File: src/rtl/spi_txn_queue_if.sv
// Host and SPI-master signal bundle for spi_txn_queue.
// The slave modport is the queue's view; the master modport is the host/SPI-master side.
interface spi_txn_queue_if #(
  parameter int CW = 4
);
  logic          wr_en;
  logic [7:0]    wr_data;
  logic          tx_full;
  logic          rd_en;
  logic [7:0]    rd_data;
  logic          rx_empty;
  logic [CW-1:0] tx_count;
  logic [CW-1:0] rx_count;
  logic          run;
  logic          clr_err;
  logic          ovf_err;
  logic          unf_err;
  logic          tmo_err;
  logic          busy;
  logic [7:0]    m_data_in;
  logic          m_start;
  logic [7:0]    m_data_out;
  logic          m_done;

  modport slave (
    input  wr_en, wr_data, rd_en, run, clr_err, m_data_out, m_done,
    output tx_full, rd_data, rx_empty, tx_count, rx_count,
           ovf_err, unf_err, tmo_err, busy, m_data_in, m_start
  );

  modport master (
    output wr_en, wr_data, rd_en, run, clr_err, m_data_out, m_done,
    input  tx_full, rd_data, rx_empty, tx_count, rx_count,
           ovf_err, unf_err, tmo_err, busy, m_data_in, m_start
  );
endinterface

File: src/rtl/spi_txn_queue.sv
// TX/RX byte queues around an SPI master: pops TX bytes, launches a transfer,
// and stores the returned byte in the RX queue, with timeout and sticky errors.
//
// state    | meaning
// S_IDLE   | waiting for run, a TX byte and guaranteed RX space
// S_LAUNCH | pop TX head into hold register, pulse m_start, arm timer
// S_WAIT   | wait for m_done rising edge or timer terminal count
module spi_txn_queue #(
  parameter int DEPTH   = 8,
  parameter int TIMEOUT = 64
) (
  input  logic              clk,
  input  logic              rst_n,
  spi_txn_queue_if.slave    bus
);
  localparam int AW = $clog2(DEPTH);
  localparam int CW = AW + 1;
  localparam int TW = $clog2(TIMEOUT + 1);

  typedef enum logic [1:0] {
    S_IDLE   = 2'd0,
    S_LAUNCH = 2'd1,
    S_WAIT   = 2'd2
  } state_t;

  state_t        state_q, state_d;
  logic [TW-1:0] tmr_q, tmr_d;
  logic          done_d;
  logic [7:0]    hold_q;

  logic [7:0]    tx_mem [DEPTH];
  logic [7:0]    rx_mem [DEPTH];
  logic [CW-1:0] tx_wptr, tx_rptr, rx_wptr, rx_rptr;
  logic [CW-1:0] tx_cnt, rx_cnt;
  logic          tx_full, rx_empty;
  logic          push_ok, tx_pop, rx_wr, rx_pop, tmo_hit, done_rise, inflight, rx_room;
  logic          ovf_q, unf_q, tmo_q;

  // Pointers carry one extra wrap bit so the difference is the occupancy.
  assign tx_cnt   = tx_wptr - tx_rptr;
  assign rx_cnt   = rx_wptr - rx_rptr;
  assign tx_full  = (tx_cnt == CW'(DEPTH));
  assign rx_empty = (rx_cnt == '0);

  assign push_ok   = bus.wr_en & ~tx_full;
  assign rx_pop    = bus.rd_en & ~rx_empty;
  assign tx_pop    = (state_q == S_LAUNCH);
  assign done_rise = bus.m_done & ~done_d;
  assign inflight  = (state_q != S_IDLE);
  assign rx_room   = (({1'b0, rx_cnt} + {{CW{1'b0}}, inflight}) < (CW+1)'(DEPTH));

  always_comb begin
    state_d = state_q;
    tmr_d   = tmr_q;
    rx_wr   = 1'b0;
    tmo_hit = 1'b0;
    case (state_q)
      S_IDLE: begin
        if (bus.run && (tx_cnt != '0) && rx_room) state_d = S_LAUNCH;
      end
      S_LAUNCH: begin
        tmr_d   = TW'(TIMEOUT);
        state_d = S_WAIT;
      end
      S_WAIT: begin
        if (done_rise) begin
          rx_wr   = 1'b1;
          state_d = S_IDLE;
        end else if (tmr_q == TW'(1)) begin
          tmo_hit = 1'b1;
          state_d = S_IDLE;
        end else begin
          tmr_d = tmr_q - TW'(1);
        end
      end
      default: state_d = S_IDLE;
    endcase
  end

  always_ff @(posedge clk or negedge rst_n) begin
    if (!rst_n) begin
      state_q <= S_IDLE;
      tmr_q   <= '0;
      done_d  <= 1'b0;
      hold_q  <= 8'h00;
      tx_wptr <= '0;
      tx_rptr <= '0;
      rx_wptr <= '0;
      rx_rptr <= '0;
      ovf_q   <= 1'b0;
      unf_q   <= 1'b0;
      tmo_q   <= 1'b0;
    end else begin
      state_q <= state_d;
      tmr_q   <= tmr_d;
      done_d  <= bus.m_done;
      if (tx_pop) hold_q <= tx_mem[tx_rptr[AW-1:0]];
      if (push_ok) tx_wptr <= tx_wptr + CW'(1);
      if (tx_pop)  tx_rptr <= tx_rptr + CW'(1);
      if (rx_wr)   rx_wptr <= rx_wptr + CW'(1);
      if (rx_pop)  rx_rptr <= rx_rptr + CW'(1);
      // A new error event wins over a same-cycle clear.
      ovf_q <= (bus.wr_en & tx_full)  | (ovf_q & ~bus.clr_err);
      unf_q <= (bus.rd_en & rx_empty) | (unf_q & ~bus.clr_err);
      tmo_q <= tmo_hit                | (tmo_q & ~bus.clr_err);
    end
  end

  always_ff @(posedge clk) begin
    if (push_ok) tx_mem[tx_wptr[AW-1:0]] <= bus.wr_data;
    if (rx_wr)   rx_mem[rx_wptr[AW-1:0]] <= bus.m_data_out;
  end

  // During LAUNCH the head is shown directly so m_data_in is valid with m_start.
  assign bus.m_data_in = (state_q == S_LAUNCH) ? tx_mem[tx_rptr[AW-1:0]] : hold_q;
  assign bus.m_start   = (state_q == S_LAUNCH);
  assign bus.busy      = inflight;
  assign bus.tx_full   = tx_full;
  assign bus.rx_empty  = rx_empty;
  assign bus.tx_count  = tx_cnt;
  assign bus.rx_count  = rx_cnt;
  assign bus.rd_data   = rx_mem[rx_rptr[AW-1:0]];
  assign bus.ovf_err   = ovf_q;
  assign bus.unf_err   = unf_q;
  assign bus.tmo_err   = tmo_q;
endmodule

File: src/flat_wrapper.sv
// flat-port wrapper written by rule: the top's interface ports become plain ports
module spi_txn_queue_flat 
#(
  parameter int DEPTH   = 8,
  parameter int TIMEOUT = 64
)
  (clk, rst_n, bus_wr_en, bus_wr_data, bus_rd_en, bus_run, bus_clr_err, bus_m_data_out, bus_m_done, bus_tx_full, bus_rd_data, bus_rx_empty, bus_tx_count, bus_rx_count, bus_ovf_err, bus_unf_err, bus_tmo_err, bus_busy, bus_m_data_in, bus_m_start);
  spi_txn_queue_if #(.CW((4))) bus_i ();
  input  logic clk;
  input  logic rst_n;
  input wire logic [$bits(bus_i.wr_en)-1:0] bus_wr_en;
  input wire logic [$bits(bus_i.wr_data)-1:0] bus_wr_data;
  input wire logic [$bits(bus_i.rd_en)-1:0] bus_rd_en;
  input wire logic [$bits(bus_i.run)-1:0] bus_run;
  input wire logic [$bits(bus_i.clr_err)-1:0] bus_clr_err;
  input wire logic [$bits(bus_i.m_data_out)-1:0] bus_m_data_out;
  input wire logic [$bits(bus_i.m_done)-1:0] bus_m_done;
  output wire logic [$bits(bus_i.tx_full)-1:0] bus_tx_full;
  output wire logic [$bits(bus_i.rd_data)-1:0] bus_rd_data;
  output wire logic [$bits(bus_i.rx_empty)-1:0] bus_rx_empty;
  output wire logic [$bits(bus_i.tx_count)-1:0] bus_tx_count;
  output wire logic [$bits(bus_i.rx_count)-1:0] bus_rx_count;
  output wire logic [$bits(bus_i.ovf_err)-1:0] bus_ovf_err;
  output wire logic [$bits(bus_i.unf_err)-1:0] bus_unf_err;
  output wire logic [$bits(bus_i.tmo_err)-1:0] bus_tmo_err;
  output wire logic [$bits(bus_i.busy)-1:0] bus_busy;
  output wire logic [$bits(bus_i.m_data_in)-1:0] bus_m_data_in;
  output wire logic [$bits(bus_i.m_start)-1:0] bus_m_start;
  assign bus_i.wr_en = bus_wr_en;
  assign bus_i.wr_data = bus_wr_data;
  assign bus_i.rd_en = bus_rd_en;
  assign bus_i.run = bus_run;
  assign bus_i.clr_err = bus_clr_err;
  assign bus_i.m_data_out = bus_m_data_out;
  assign bus_i.m_done = bus_m_done;
  assign bus_tx_full = bus_i.tx_full;
  assign bus_rd_data = bus_i.rd_data;
  assign bus_rx_empty = bus_i.rx_empty;
  assign bus_tx_count = bus_i.tx_count;
  assign bus_rx_count = bus_i.rx_count;
  assign bus_ovf_err = bus_i.ovf_err;
  assign bus_unf_err = bus_i.unf_err;
  assign bus_tmo_err = bus_i.tmo_err;
  assign bus_busy = bus_i.busy;
  assign bus_m_data_in = bus_i.m_data_in;
  assign bus_m_start = bus_i.m_start;
  spi_txn_queue #(.DEPTH(DEPTH), .TIMEOUT(TIMEOUT)) u_core (.clk(clk), .rst_n(rst_n), .bus(bus_i));
endmodule
File: config.mk
export PLATFORM = asap7
export DESIGN_NAME = spi_txn_queue_flat
export DESIGN_NICKNAME = d
export VERILOG_FILES = /design/src/rtl/spi_txn_queue_if.sv /design/src/rtl/spi_txn_queue.sv /design/src/flat_wrapper.sv
export SDC_FILE = /design/constraint.sdc
export NUM_CORES = 1
export LEC_CHECK = 0
export ABC_AREA = 1
export BUFFER_PORTS_ARGS = -buffer_cell BUFx2_ASAP7_75t_R
export CAP_MARGIN = 20
export CORE_AREA = 2.5 2.5 17.7 17.9
export CORNER = BC
export CTS_CLUSTER_SIZE = 40
export DETAILED_ROUTE_END_ITERATION = 7
export DIE_AREA = 0 0 20.2 20.4
export PLACE_DENSITY = 0.84
export SYNTH_ARGS = -nofsm -noshare
export SYNTH_HDL_FRONTEND = slang
export SYNTH_SLANG_ARGS = --single-unit
File: constraint.sdc
# times in ps, capacitances in fF
create_clock -name clk -period 320 [get_ports clk]
set_input_delay 16 -clock clk [delete_from_list [all_inputs] [get_ports clk]]
set_output_delay 16 -clock clk [all_outputs]
set_load 2 [all_outputs]
**Word-level counts from Yosys, hierarchy flattened**

Memories as Yosys holds them, arrays and structs flattened.
Cells that the tools add are included.

- Register bits after elaboration: 37
- Latch bits: 0
- RAM bits: 128
- ROM bits: 0
- Output and inout bits: 31
- Logic and storage cells: 71
- Memories kept: 2

Memory list:

| name | depth | bits a word | read ports | clocked after memory_dff | write ports | RTL line | text |
|---|---|---|---|---|---|---|---|
| u_core.rx_mem | 8 | 8 | 1 | 0 | 1 | spi_txn_queue.sv:32 | `logic [7:0] rx_mem [DEPTH];` |
| u_core.tx_mem | 8 | 8 | 1 | 0 | 1 | spi_txn_queue.sv:31 | `logic [7:0] tx_mem [DEPTH];` |

- Add/subtract/negate cells: 8
- Multiply operators: 0
- Div/mod/pow operators: 0
- Magnitude comparators: 1
- Eq/ne operators: 8
- Shifts and indexed selects: 0
- Mux-type cells: 17
- Bitwise gates (word level): 15
- Reduce and logical (&&, ||, !) cells: 9

Operators by type and width:

| cell | count |
|---|---|
| adder 4 x 1 -> 4 bit, second input constant | 4 |
| 2-to-1 mux 7 bit | 2 |
| one-hot mux 7 bit (2 select lines) | 1 |
| 2-to-1 mux 1 bit | 9 |
| bitwise AND 1 bit | 8 |
| 2-to-1 mux 8 bit | 1 |
| subtractor 4 bit | 2 |
| equality test 7 x 1 -> 1 bit, second input constant | 1 |
| subtractor 7 x 1 -> 7 bit, second input constant | 1 |
| 2-to-1 mux 2 bit | 3 |
| one-hot mux 2 bit (3 select lines) | 1 |
| adder 4 x 1 -> 5 bit | 1 |
| < comparator 5 x 4 -> 1 bit, second input constant | 1 |
| equality test 4 bit, second input constant | 1 |
| logical NOT 4 bit | 1 |
| != test 2 bit, second input constant | 2 |
| inverter 1 bit | 4 |
| nonzero test 2 bit | 2 |
| nonzero test 4 bit | 1 |
| != test 3 x 1 -> 1 bit, second input constant | 1 |
| OR 1 bit | 3 |
| AND reduction 3 bit | 1 |
| equality test 2 x 1 -> 1 bit, second input constant | 1 |
| equality test 2 bit, second input constant | 1 |
| other kinds (4) | 5 |

**Logic depth before layout (Yosys ltp)**

Gate-level depths: netlist of the first run.

- Depth in word-level cells: 6
- Depth in mapped cells: 14

**Worst setup path after synthesis of the first run**

OpenSTA, ideal clock, no wires.

- Path kind: register to register
- Start point: reg u_core.tx_rptr[0]
- End point: mem u_core.tx_mem[6][7]
- Data arrival time: 334.2 ps
- Data required time: 304.6 ps
- Path slack: -29.6 ps
- Stages on the path, launching flop included: 15
- Cells stage by stage: DFFASRHQNx1 BUFx2 BUFx2 NOR2x1 FAx1 INVx1 FAx1 AOI21x1 NAND2x1 NOR2x1 AOI21x1 NAND2x1 BUFx6f OAI21x1 NAND2x2

- Longest elaborated chain between the ends: 6

RTL lines:

| element | RTL line | text |
|---|---|---|
| start: declaration | spi_txn_queue.sv:33 | `logic [CW-1:0] tx_wptr, tx_rptr, rx_wptr, rx_rptr;` |
| start signal: assignment | spi_txn_queue.sv:99 | `if (tx_pop) tx_rptr <= tx_rptr + CW'(1);` |
| subtractor 4 bit | spi_txn_queue.sv:40 | `assign tx_cnt = tx_wptr - tx_rptr;` |
| net bus_tx_count[2] | flat_wrapper.sv:21 | `output wire logic [$bits(bus_i.tx_count)-1:0] bus_tx_count;` |
| equality test 4 bit | spi_txn_queue.sv:42 | `assign tx_full = (tx_cnt == CW'(DEPTH));` |
| inverter 1 bit | spi_txn_queue.sv:45 | `assign push_ok = bus.wr_en & ~tx_full;` |
| bitwise AND 1 bit | spi_txn_queue.sv:45 |  |
| 2-to-1 mux 1 bit | spi_txn_queue.sv:110 | `if (push_ok) tx_mem[tx_wptr[AW-1:0]] <= bus.wr_data;` |
| 2-to-1 mux 1 bit (implied by the code) | spi_txn_queue.sv:110 |  |
| end: declaration | spi_txn_queue.sv:31 |  |

The timed path passes the listed nets, and every way through them passes these cells.

**Final worst setup path of the first run**

- Start point: reg u_core.tx_rptr[0]
- End point: out bus_m_data_in[5]

- Longest elaborated chain between the ends: 2

RTL lines:

| element | RTL line | text |
|---|---|---|
| memory read (8 x 8 bit) | - |  |
| 2-to-1 mux 8 bit | - |  |
| end: declaration | flat_wrapper.sv:27 | `output wire logic [$bits(bus_i.m_data_in)-1:0] bus_m_data_in;` |

Every way passes these cells.

==> results.yml, run 1 <==
routing:
  drt_iter0_drc: 266
  routed_wl_um: 2510
  drtAntennaViolNets: 0
  route.m4.wl_um: 223
  detail_route.first_pass.iterations: 4
  routed_via_density: 7.02
  avgRoutedWirePerCell_um: 2.01
  detailroute.via_count: 8744
  detailroute.wirelength.m3_um: 1330
  detail_route.wirelength.m2_um: 891
  drc_violation_count_after_routing: 0
place:
  pre_cts_slack_ps: 33.7
  port_buffers: 53
  routabilityCongestion: 0.544
  dp.final_hpwl_um: 1650
  postPlaceCellArea_um2: 134
pwr:
  maximum_vdd_ir_drop_mv: 9.13
  internal_power_uw: 2780
  clk_pwr_share_pct: 16.3
  comb_power_share_pct: 52.2
  sw_frac_of_total_pct: 41.3
  p_sw_uw: 1950
  power_density_nw_per_um2: 32400
  seq_power_share_pct: 31.5
  total_leakage_power_uw: 0.0829
critical_path:
  setup.worst_path.end_class: "output port"
  worstPathMaxFanout: 19
  timing_worst_setup_path_type: "reg2out"
  critPathArrivalTime_ps: 295
  required_ps: 304
  crit_start_category: "flip-flop"
cells_and_area:
  multiInputGateArea_um2: 64.0
  fin_area_um2: 146
  layout.nets: 1148
  number_of_filler_instances_in_the_final_layout: 1074
  finalCoreUtilization_pct: 63.9
  layout-drive-gt1-share_pct: 28.4
  num_antenna_cells: 0
  layout.area.seq_um2: 51.4
  areaGrowthSynthToFinish_pct: 14.6
sta:
  finalHoldWorstSlack_ps: 0.401
  final_period_minus_worst_setup_slack_ps: 311
  setup_ws_ps: 8.91
  timing.max_slew.rel_slack_pct: 58.9
  timing.clock.skew_ps: 4.88
  setup-violations-final: 0
  tightest_slew_ps: 132
  layout_worst_path_cycle_share_pct: 97.2
  max_freq_mhz: 3210
  grt_setup_unrepaired: "false"
  hold_viol: 0
  drv_slew: 0
die:
  fp.dieW_um: 20.2
  num_rows: 56
  fp.dieH_um: 20.4
  fp.dieArea_um2: 412
  io_pins: 54
  placeableCoreArea_um2: 229
  initial_core_util_pct: 55.8
logic_synthesis:
  post_syn_instances: 983
  post_synth_instance_area_um2: 128
  seq_area_frac_synth_pct: 40.3
  synth-compound-area-share_pct: 23.7
  synth.distinct_cells: 33
  yosys.area_share.adder_pct: 0.640
  ys_warn_count: 1
  synthTopCellsByCount: "INVx1 (157), DFFHQNx1 (128), NAND2x1 (99)"
  post_syn_area_per_cell_um2: 0.130
  synth.top_cells.by_area: "DFFHQNx1 (29%), DFFASRHQNx1 (11%), OA21x2 (7.7%), NAND2x1 (6.8%), NAND3x1 (6.4%)"
  synthXorXnorAreaFrac_pct: 2.65
  synth_flop_cell: "DFFHQNx1"
  netlist.top_cell.by_area: "DFFHQNx1"
  combinational_family_with_the_most_area_after_synthesis: "compound AO/OA/AOI/OAI gates"
  area_fraction_in_and_or_nand_and_nor_cells_after_synthesis_pct: 22.9
  synth.most_common_cell: "INVx1"
  ys_ff_latch: 165
  synth.top_cell.area_share_pct: 29.3
  postSynth.asyncResetShare_pct: 22.4
global_routing:
  first_global_vias: 8024
  grt.total_usage_pct: 7.37
  grt_start_max_net_pins: 38
  grt_first_pass_wirelength_um: 3980
  grt.overflow.total: 0
clocking:
  cts_repair_resize_count: 0
  postCtsSetupBuffers: 0
  tritoncts_num_sinks: 165
  cts_max_path_buffers: 2
  clock_tree_from_tritoncts: "done"
  cts_made_buffers: 17
  cts_root_buffer: "BUFx4"
  insertion_delay_ps: 64
  htree_levels: 4
  clkSlewWorstSetupHoldPaths_ps: 17
status:
  result_of_the_run: "finished, final reports clean"
run:
  max_cap_violations: 0
worst_hold_path:
  class_of_the_tightest_hold_or_removal_check: "in2reg"
## routing by layer
layer | vias up | track usage, % | part of all wire, %
M1 | 3389 | - | -
M2 | 4823 | 15.8 | 36
M3 | 482 | 16.2 | 53
M4 | 50 | 1.88 | 8.9
M5 | 0 | 1.53 | 2.2
M6 | 0 | 0 | 0
M7 | - | 0 | 0
## power groups by stage
stage	sequential (uW)	clock (uW)	combinational [uW]
after floorplan	1500	0	2120
after global placement	1510	0	2410
after detailed placement	1520	0	2430
after CTS	1490	772	2480
after global routing	1500	796	2590
final	1490	770	2470
## path summary, 6_finish.rpt
kind	startpoint	to	slack [ps]	depth (start not counted)
max	u_core.tx_rptr[0]$_DFFE_PN0P_	bus_m_data_in[5]	9	7
min	bus_m_data_out[1]	u_core.rx_mem[4][1]$_DFFE_PP_	0.4	4
max reg2reg	u_core.tx_wptr[0]$_DFFE_PN0P_	u_core.tx_mem[7][2]$_DFFE_PP_	29	13
min reg2reg	u_core.tx_mem[7][6]$_DFFE_PP_	u_core.tx_mem[7][6]$_DFFE_PP_	42	3
max in group asynchronous	rst_n	u_core.rx_wptr[2]$_DFFE_PN0P_	279	4
min in group asynchronous	rst_n	u_core.hold_q[1]$_DFF_PN0_	4	4
## state kept, by name (all words and copies together) (netlist names)
signal              flops
u_core.done_d           1
u_core.state_q          2
u_core.hold_q           8
u_core.tmr_q            7
u_core.tx_mem          64
u_core.rx_rptr          4
u_core.tx_rptr          4
u_core.bus.ovf_err      1
u_core.bus.tmo_err      1
u_core.tx_wptr          4
u_core.bus.unf_err      1
u_core.rx_wptr          4
u_core.rx_mem          64
## worst max-delay path, stage by stage, from the launching register on
cell and delay (ps):
DFFASRHQNx1 51, BUFx3 34, INVx2 12, NOR2x1 35, AO22x1 36, OA21x2 18, OR3x1 23, BUFx2 18
## layout make-up
type                            count  area share, %
Multi-Input combinational cell    595           43.8
Inverter                          165           5.03
Sequential cell                   165           35.1
Tap cell                          112           2.24
Tie cell                           37           1.11
Clock inverter                     13           2.63
Clock buffer                       19           2.68
Timing Repair Buffer              140           7.35
## repair_timing
action,4_1_cts,5_1_grt
endpoints found under the setup margin,0,0
hold endpoints to repair,147,1
hold buffers,65,1
## layout by cell type (no fill, tap or decap)
master	instances
XNOR2x2	6
OA22x2	6
INVx1	157
OAI21x1	58
BUFx6f	4
AOI21x1	15
OR3x1	8
INVx2	7
BUFx4	1
INVx3	1
NAND3x2	2
NAND2x2	4
INVx5	2
NOR2x2	3
AO21x1	72
NAND2x1	97
OA21x2	96
NAND3x1	49
BUFx3	17
AND3x1	22
DFFASRHQNx1	37
XOR2x2	14
AO221x1	12
AND2x2	9
AND4x1	2
TIEHIx1	37
CKINVDCx8	5
BUFx2	119
NOR2x1	90
AO32x1	3
AO22x1	20
CKINVDCx5p33	2
BUFx24	1
BUFx4f	1
OR2x2	2
FAx1	4
CKINVDCx6p67	4
BUFx10	16
DFFHQNx1	128
XNOR2x1	1
## metrics by stage
stage | std cells | TNS (ps) | power, uW
6_report | 1246 | 0 | 4730
5_1_grt | 1246 | 0 | 4890
4_1_cts | 1245 | 0 | 4740
3_5_place_dp | 1148 | 0 | 3950
3_3_place_gp | 1148 | 0 | 3920
2_1_floorplan | 1019 | -148 | 3620
## kinds of logic after synthesis
| kind of cell | Yosys count |
|---|---|
| AO/OA/AOI/OAI | 282 |
| other | 1 |
| buffers and inverters | 222 |
| XOR/XNOR | 21 |
| flip-flops | 165 |
| AND/OR/NAND/NOR | 288 |
| adder cells (fa/ha/maj) | 4 |
(Power assumes the default switching activity.)
==> run 2, diff against run 1 <==
==> constraint.sdc (replaced) <==
# times in ps, capacitances in fF
create_clock -name clk -period 320 [get_ports clk]
set_input_delay 16 -clock clk [delete_from_list [all_inputs] [get_ports clk]]
set_output_delay 16 -clock clk [all_outputs]
set_load 0.5 [all_outputs]
==> run 2 against run 1 <==
  * Sequential cell count unchanged
  * Wire length increased by 2.5%
  * Fmax rose by 0.89%
  * Non-clock buffer count fell by 2
  * Clock power is 2% lower
  * Critical path type unchanged
  * Largest cell class unchanged
==> results.yml, run 2 (same netlist as run 1, synthesis figures left out) <==
cells_and_area:
  most_frequent_standard_cell_in_the_layout_excluding_fill_and_tap_cells: "INVx1"
  layout-drive-gt1-share_pct: 28.2
  stdcell_count: 1244
  areaGrowthSynthToFinish_pct: 13.7
  layout.nets: 1146
  num_antenna_cells: 0
  most_frequent_cells_in_the_layout: "INVx1 (156), DFFHQNx1 (128), BUFx2 (119)"
sta:
  timing.max_slew.rel_slack_pct: 61.3
  fin_setup_tns_ps: 0
  hold_viol: 0
  tightest_slew_ps: 124
  setup-violations-final: 0
  grt_setup_unrepaired: "false"
  timing.clock.skew_ps: 5.00
  layout_worst_path_cycle_share_pct: 96.4
  finalHoldWorstSlack_ps: 3.13
  final_period_minus_worst_setup_slack_ps: 308
  drv_slew: 0
  max_freq_mhz: 3240
pwr:
  sw_frac_of_total_pct: 40.5
  p_sw_uw: 1870
  clk_pwr_share_pct: 16.3
  power_density_nw_per_um2: 32000
  seq_power_share_pct: 32.3
  comb_power_share_pct: 51.4
  total_leakage_power_uw: 0.0823
  internal_power_uw: 2760
  maximum_vdd_ir_drop_mv: 10.7
critical_path:
  critPathTopFamily: "simple AND/OR/NAND/NOR gates"
  crit_start_category: "flip-flop"
  setup.worst_path.end_class: "output port"
  buffering_stage_count_on_the_worst_path_with_inverters_included: 2
  worstPathMaxFanout: 19
  critPathArrivalTime_ps: 292
  crit_path_cell_trace: "BUFx3 -> NOR2x1 -> AO22x1 -> OA21x2 -> OR3x1 -> BUFx2"
  timing_worst_setup_path_type: "reg2out"
  timing.critical_path.slowest_cell_delay_ps: 50
  critPathSlowestCell: "NOR2x1"
  required_ps: 304
place:
  routabilityCongestion: 0.538
  dp.final_hpwl_um: 1690
  port_buffers: 53
  place_inst: 1146
routing:
  route.m4.wl_um: 233
  detail_route.wirelength.m2_um: 882
  drt_iter0_drc: 133
  avgRoutedWirePerCell_um: 2.07
  drtAntennaViolNets: 0
  detailroute.wirelength.m3_um: 1400
  routed_via_density: 6.96
  detailroute.via_count: 8660
  detail_route.first_pass.iterations: 4
  drc_violation_count_after_routing: 0
  routed_wl_um: 2570
die:
  fp.dieW_um: 20.2
  placeableCoreArea_um2: 229
  fp.dieH_um: 20.4
  num_rows: 56
  fp.dieArea_um2: 412
  initial_core_util_pct: 55.8
  io_pins: 54
clocking:
  tritoncts_num_sinks: 165
  postCtsSetupBuffers: 0
  insertion_delay_ps: 63
  clock_tree_from_tritoncts: "done"
  htree_levels: 4
  cts_root_buffer: "BUFx4"
  cts_made_buffers: 17
  cts_max_path_buffers: 2
  clkSlewWorstSetupHoldPaths_ps: 14
global_routing:
  grt.overflow.total: 0
  grt_start_max_net_pins: 38
  grt_first_pass_wirelength_um: 4070
  grt.total_usage_pct: 7.60
  first_global_vias: 7962
status:
  result_of_the_run: "finished, final reports clean"
run:
  max_cap_violations: 0
worst_hold_path:
  class_of_the_tightest_hold_or_removal_check: "in2reg"
==> run 2: area by class of cell <==
type,count,area (um^2)
fill,1078,83.6
multi-input combinational,595,63.8
sequential,165,51.4
timing repair buffer,138,10.5
inverter,165,7.36
clock buffer,18,3.81
clock inverter,14,3.31
tap,112,3.27
tie,37,1.62
==> run 2: power by group through the flow <==
| stage | clock network (uW) | registers, uW | logic [uW] |
|---|---|---|---|
| 2_1_floorplan | 0 | 1500 | 2030 |
| 3_3_place_gp | 0 | 1520 | 2330 |
| 3_5_place_dp | 0 | 1520 | 2350 |
| 4_1_cts | 755 | 1500 | 2390 |
| 5_1_grt | 783 | 1510 | 2490 |
| 6_report | 754 | 1500 | 2380 |
==> run 2: what timing repair did <==
| action | 4_1_cts | 5_1_grt |
|---|---|---|
| endpoints found under the hold margin | 149 | 1 |
| setup endpoints to repair | 2 | 2 |
| hold buffers | 65 | 1 |
| resized for setup | 1 | 1 |
==> run 2: metrics by stage <==
stage	instance area [um^2]	total power (uW)	utilization [%]	setup slack, ps
finish	145	4630	63.4	11.6
global route	145	4780	63.4	0.880
CTS	145	4640	63.4	5.40
detailed placement	133	3870	58.2	26.5
global placement	133	3840	58.2	29.9
floorplan	129	3530	-	2.87
==> run 2: worst paths after layout <==
| path | cells past startpoint | from | slack [ps] | end |
|---|---|---|---|---|
| min reg2reg | 3 | u_core.tx_mem[7][5]$_DFFE_PP_ | 42 | u_core.tx_mem[7][5]$_DFFE_PP_ |
| max in group asynchronous | 4 | rst_n | 281 | u_core.hold_q[3]$_DFF_PN0_ |
| min in group asynchronous | 4 | rst_n | 8 | u_core.hold_q[6]$_DFF_PN0_ |
| min | 5 | bus_wr_en | 3 | u_core.tx_wptr[1]$_DFFE_PN0P_ |
| max reg2reg | 11 | u_core.tx_wptr[1]$_DFFE_PN0P_ | 20 | u_core.tx_mem[6][2]$_DFFE_PP_ |
| max | 6 | u_core.tx_rptr[0]$_DFFE_PN0P_ | 12 | bus_m_data_in[1] |
==> run 2: routing by layer <==
metal / part of all wire [%] / vias up / track usage, %
M1: - / 3386 / -
M2: 34 / 4744 / 15.8
M3: 55 / 479 / 17.4
M4: 9.1 / 51 / 1.85
M5: 1.9 / 0 / 1.42
M6: 0 / 0 / 0
M7: 0 / - / 0
==> run 2: worst min-delay path: cells and delay by family <==
kind | cells | cell delay [ps]
AND/OR/NAND/NOR | 1 | 9
buffers and inverters | 2 | 25
AO/OA/AOI/OAI | 1 | 10
XOR/XNOR | 1 | 19
==> run 3, diff against run 2 <==
--- a/config.mk
+++ b/config.mk
@@ -8,12 +8,12 @@
 export ABC_AREA = 1
 export BUFFER_PORTS_ARGS = -buffer_cell BUFx2_ASAP7_75t_R
 export CAP_MARGIN = 20
-export CORE_AREA = 2.5 2.5 17.7 17.9
+export CORE_AREA = 2.5 2.5 17.1 17.3
 export CORNER = BC
 export CTS_CLUSTER_SIZE = 40
 export DETAILED_ROUTE_END_ITERATION = 7
-export DIE_AREA = 0 0 20.2 20.4
-export PLACE_DENSITY = 0.84
+export DIE_AREA = 0 0 19.6 19.8
+export PLACE_DENSITY = 0.87
 export SYNTH_ARGS = -nofsm -noshare
 export SYNTH_HDL_FRONTEND = slang
 export SYNTH_SLANG_ARGS = --single-unit
==> constraint.sdc (replaced) <==
# times in ps, capacitances in fF
create_clock -name clk -period 285 [get_ports clk]
set_input_delay 14.25 -clock clk [delete_from_list [all_inputs] [get_ports clk]]
set_output_delay 14.25 -clock clk [all_outputs]
set_load 0.5 [all_outputs]
==> run 3 against run 2 <==
  * Critical path depth up 7
  * Combinational power up 19%
  * Sequential power up 11%
  * Total power up 15%
  * Via count up 3.1%
  * Sequential cell count unchanged
  * Sequential share of layout area down 0.81 points
  * Wire length up 3.5%
  * Register-to-register slack worse by 18 ps
==> results.yml, run 3 (same netlist as run 1, synthesis figures left out) <==
sta:
  tightest_slew_ps: 138
  drv_slew: 0
  fin_setup_tns_ps: 0
  max_freq_mhz: 3530
  hold_viol: 0
  timing.max_slew.rel_slack_pct: 56.9
  layout_worst_path_cycle_share_pct: 99.3
  grt_setup_unrepaired: "true"
  timing.clock.skew_ps: 4.78
  final_period_minus_worst_setup_slack_ps: 283
  setup-violations-final: 0
cells_and_area:
  layout.nets: 1173
  finalCoreUtilization_pct: 70.1
  fin_area_um2: 148
  most_frequent_standard_cell_in_the_layout_excluding_fill_and_tap_cells: "INVx1"
  layout-drive-gt1-share_pct: 30.6
  most_frequent_cells_in_the_layout: "INVx1 (154), DFFHQNx1 (128), BUFx2 (121)"
  stdcell_count: 1267
  num_antenna_cells: 0
  areaGrowthSynthToFinish_pct: 16.3
routing:
  route.top_layer_used: "M5"
  detailroute.via_count: 8929
  detail_route.first_pass.iterations: 4
  detail_route.wirelength.m2_um: 860
  routed_wl_um: 2660
  route.m4.wl_um: 263
  routed_via_density: 7.05
  drt_iter0_drc: 213
  drtAntennaViolNets: 0
  avgRoutedWirePerCell_um: 2.10
  detailroute.wirelength.m3_um: 1480
  drc_violation_count_after_routing: 0
pwr:
  total_leakage_power_uw: 0.0855
  seq_power_share_pct: 31.2
  power_density_nw_per_um2: 36100
  clk_pwr_share_pct: 15.9
  maximum_vdd_ir_drop_mv: 12.5
  sw_frac_of_total_pct: 40.0
  internal_power_uw: 3210
  comb_power_share_pct: 52.9
  p_sw_uw: 2140
critical_path:
  required_ps: 339
  length_in_cells_of_the_worst_reg_to_reg_path: 13
  crit_start_category: "flip-flop"
  critPathArrivalTime_ps: 337
  timing_worst_setup_path_type: "reg2reg"
  crit-reg2reg-capture: "u_core.tx_mem[7][6]$_DFFE_PP_"
  rrSetupSlack_ps: 2
  setup.worst_path.end_class: "flip-flop"
  critical_path_end: "u_core.tx_mem[7][6]$_DFFE_PP_"
  reg2reg_from: "u_core.tx_wptr[0]$_DFFE_PN0P_"
  worstPathMaxFanout: 12
  critical_path.startpoint: "u_core.tx_wptr[0]$_DFFE_PN0P_"
global_routing:
  grt.total_usage_pct: 8.30
  grt_first_pass_wirelength_um: 4170
  grt_start_max_net_pins: 38
  grt.overflow.total: 0
  first_global_vias: 8214
clocking:
  cts_root_buffer: "BUFx4"
  cts_max_path_buffers: 2
  clock_tree_from_tritoncts: "done"
  cts_made_buffers: 17
  htree_levels: 4
  insertion_delay_ps: 66
  clkSlewWorstSetupHoldPaths_ps: 17
  tritoncts_num_sinks: 165
place:
  port_buffers: 53
  dp.final_hpwl_um: 1750
  postPlaceCellArea_um2: 134
  routabilityCongestion: 0.566
  place_inst: 1151
status:
  result_of_the_run: "finished, final reports clean"
die:
  fp.dieH_um: 19.8
  fp.dieW_um: 19.6
  num_rows: 54
  placeableCoreArea_um2: 212
  initial_core_util_pct: 60.2
  fp.dieArea_um2: 388
  io_pins: 54
worst_hold_path:
  class_of_the_tightest_hold_or_removal_check: "in2reg"
  whs_path_depth: 6
run:
  max_cap_violations: 0
==> run 3: changes by cell type in the layout (fill, tap and decap cells not counted), moves of 2 or more <==
cell / change
INVx3: +3
NAND3x1: -2
INVx1: -2
BUFx6f: +7
INVx5: -2
NOR2x2: +5
BUFx3: +14
BUFx4f: +3
INVx8: -2
BUFx2: +2
NAND3x2: +2
NOR2x1: -4
==> run 3: metrics by stage <==
stage               total power [uW]  setup slack (ps)  hold WS [ps]
finish                          5350              1.89          1.87
global route                    5520             -8.98         0.378
CTS                             5300             0.190         0.342
detailed placement              4380           -0.0204          18.9
global placement                4340              1.05          18.6
floorplan                       3980             -19.4         -2.65
==> run 3: timing repair <==
action,4_1_cts,5_1_grt
endpoints found under the setup margin,13,54
setup buffers,4,8
hold buffers,68,2
endpoints found under the hold margin,172,2
pin swaps,3,20
gates resized for setup,12,12
cloned,0,2
==> run 3: power by group through the flow <==
| stage | logic [uW] | clock network, uW | registers [uW] |
|---|---|---|---|
| after global routing | 2950 | 879 | 1690 |
| after floorplan | 2300 | 0 | 1680 |
| after detailed placement | 2680 | 0 | 1700 |
| after CTS | 2780 | 849 | 1670 |
| final | 2830 | 848 | 1670 |
| after global placement | 2650 | 0 | 1700 |
==> run 3: worst min-delay path by stage <==
stage / from / end / slack, ps
finish: bus_wr_data[7] / u_core.tx_mem[3][7]$_DFFE_PP_ / 2
floorplan: rst_n / u_core.bus.ovf_err$_DFF_PN0_ / -3
detailed placement: bus_m_done / u_core.done_d$_DFF_PN0_ / 19
CTS: bus_m_data_out[4] / u_core.rx_mem[5][4]$_DFFE_PP_ / 0.3
global placement: bus_m_done / u_core.done_d$_DFF_PN0_ / 19
global route: bus_wr_data[7] / u_core.tx_mem[2][7]$_DFFE_PP_ / 0.4
==> run 3: layout make-up <==
type                    instances  area (um^2)
inverters                     165         7.42
multi-input cells             596         64.4
well taps                     108         3.15
repair buffers                164         13.3
flip-flops and latches        165         51.4
fillers                       983         63.4
clock inverters                13         3.12
tie cells                      37         1.62
clock buffers                  19         4.04
==> run 3: per-layer routing <==
metal	vias up	global-route usage [%]
M1	3439	-
M2	4876	16.5
M3	549	19.5
M4	65	2.25
M5	0	1.54
M6	0	0
M7	-	0
==> run 3: worst max-delay path: stages (launching register included) <==
cell and delay [ps]:
DFFASRHQNx1 46, INVx2 12, NOR2x2 9, FAx1 17
INVx1 12, FAx1 44, AOI21x1 22, NAND2x1 10
NOR2x1 12, AOI21x1 17, NAND2x2 23, BUFx6f 23
OAI21x1 10, NAND2x1 10
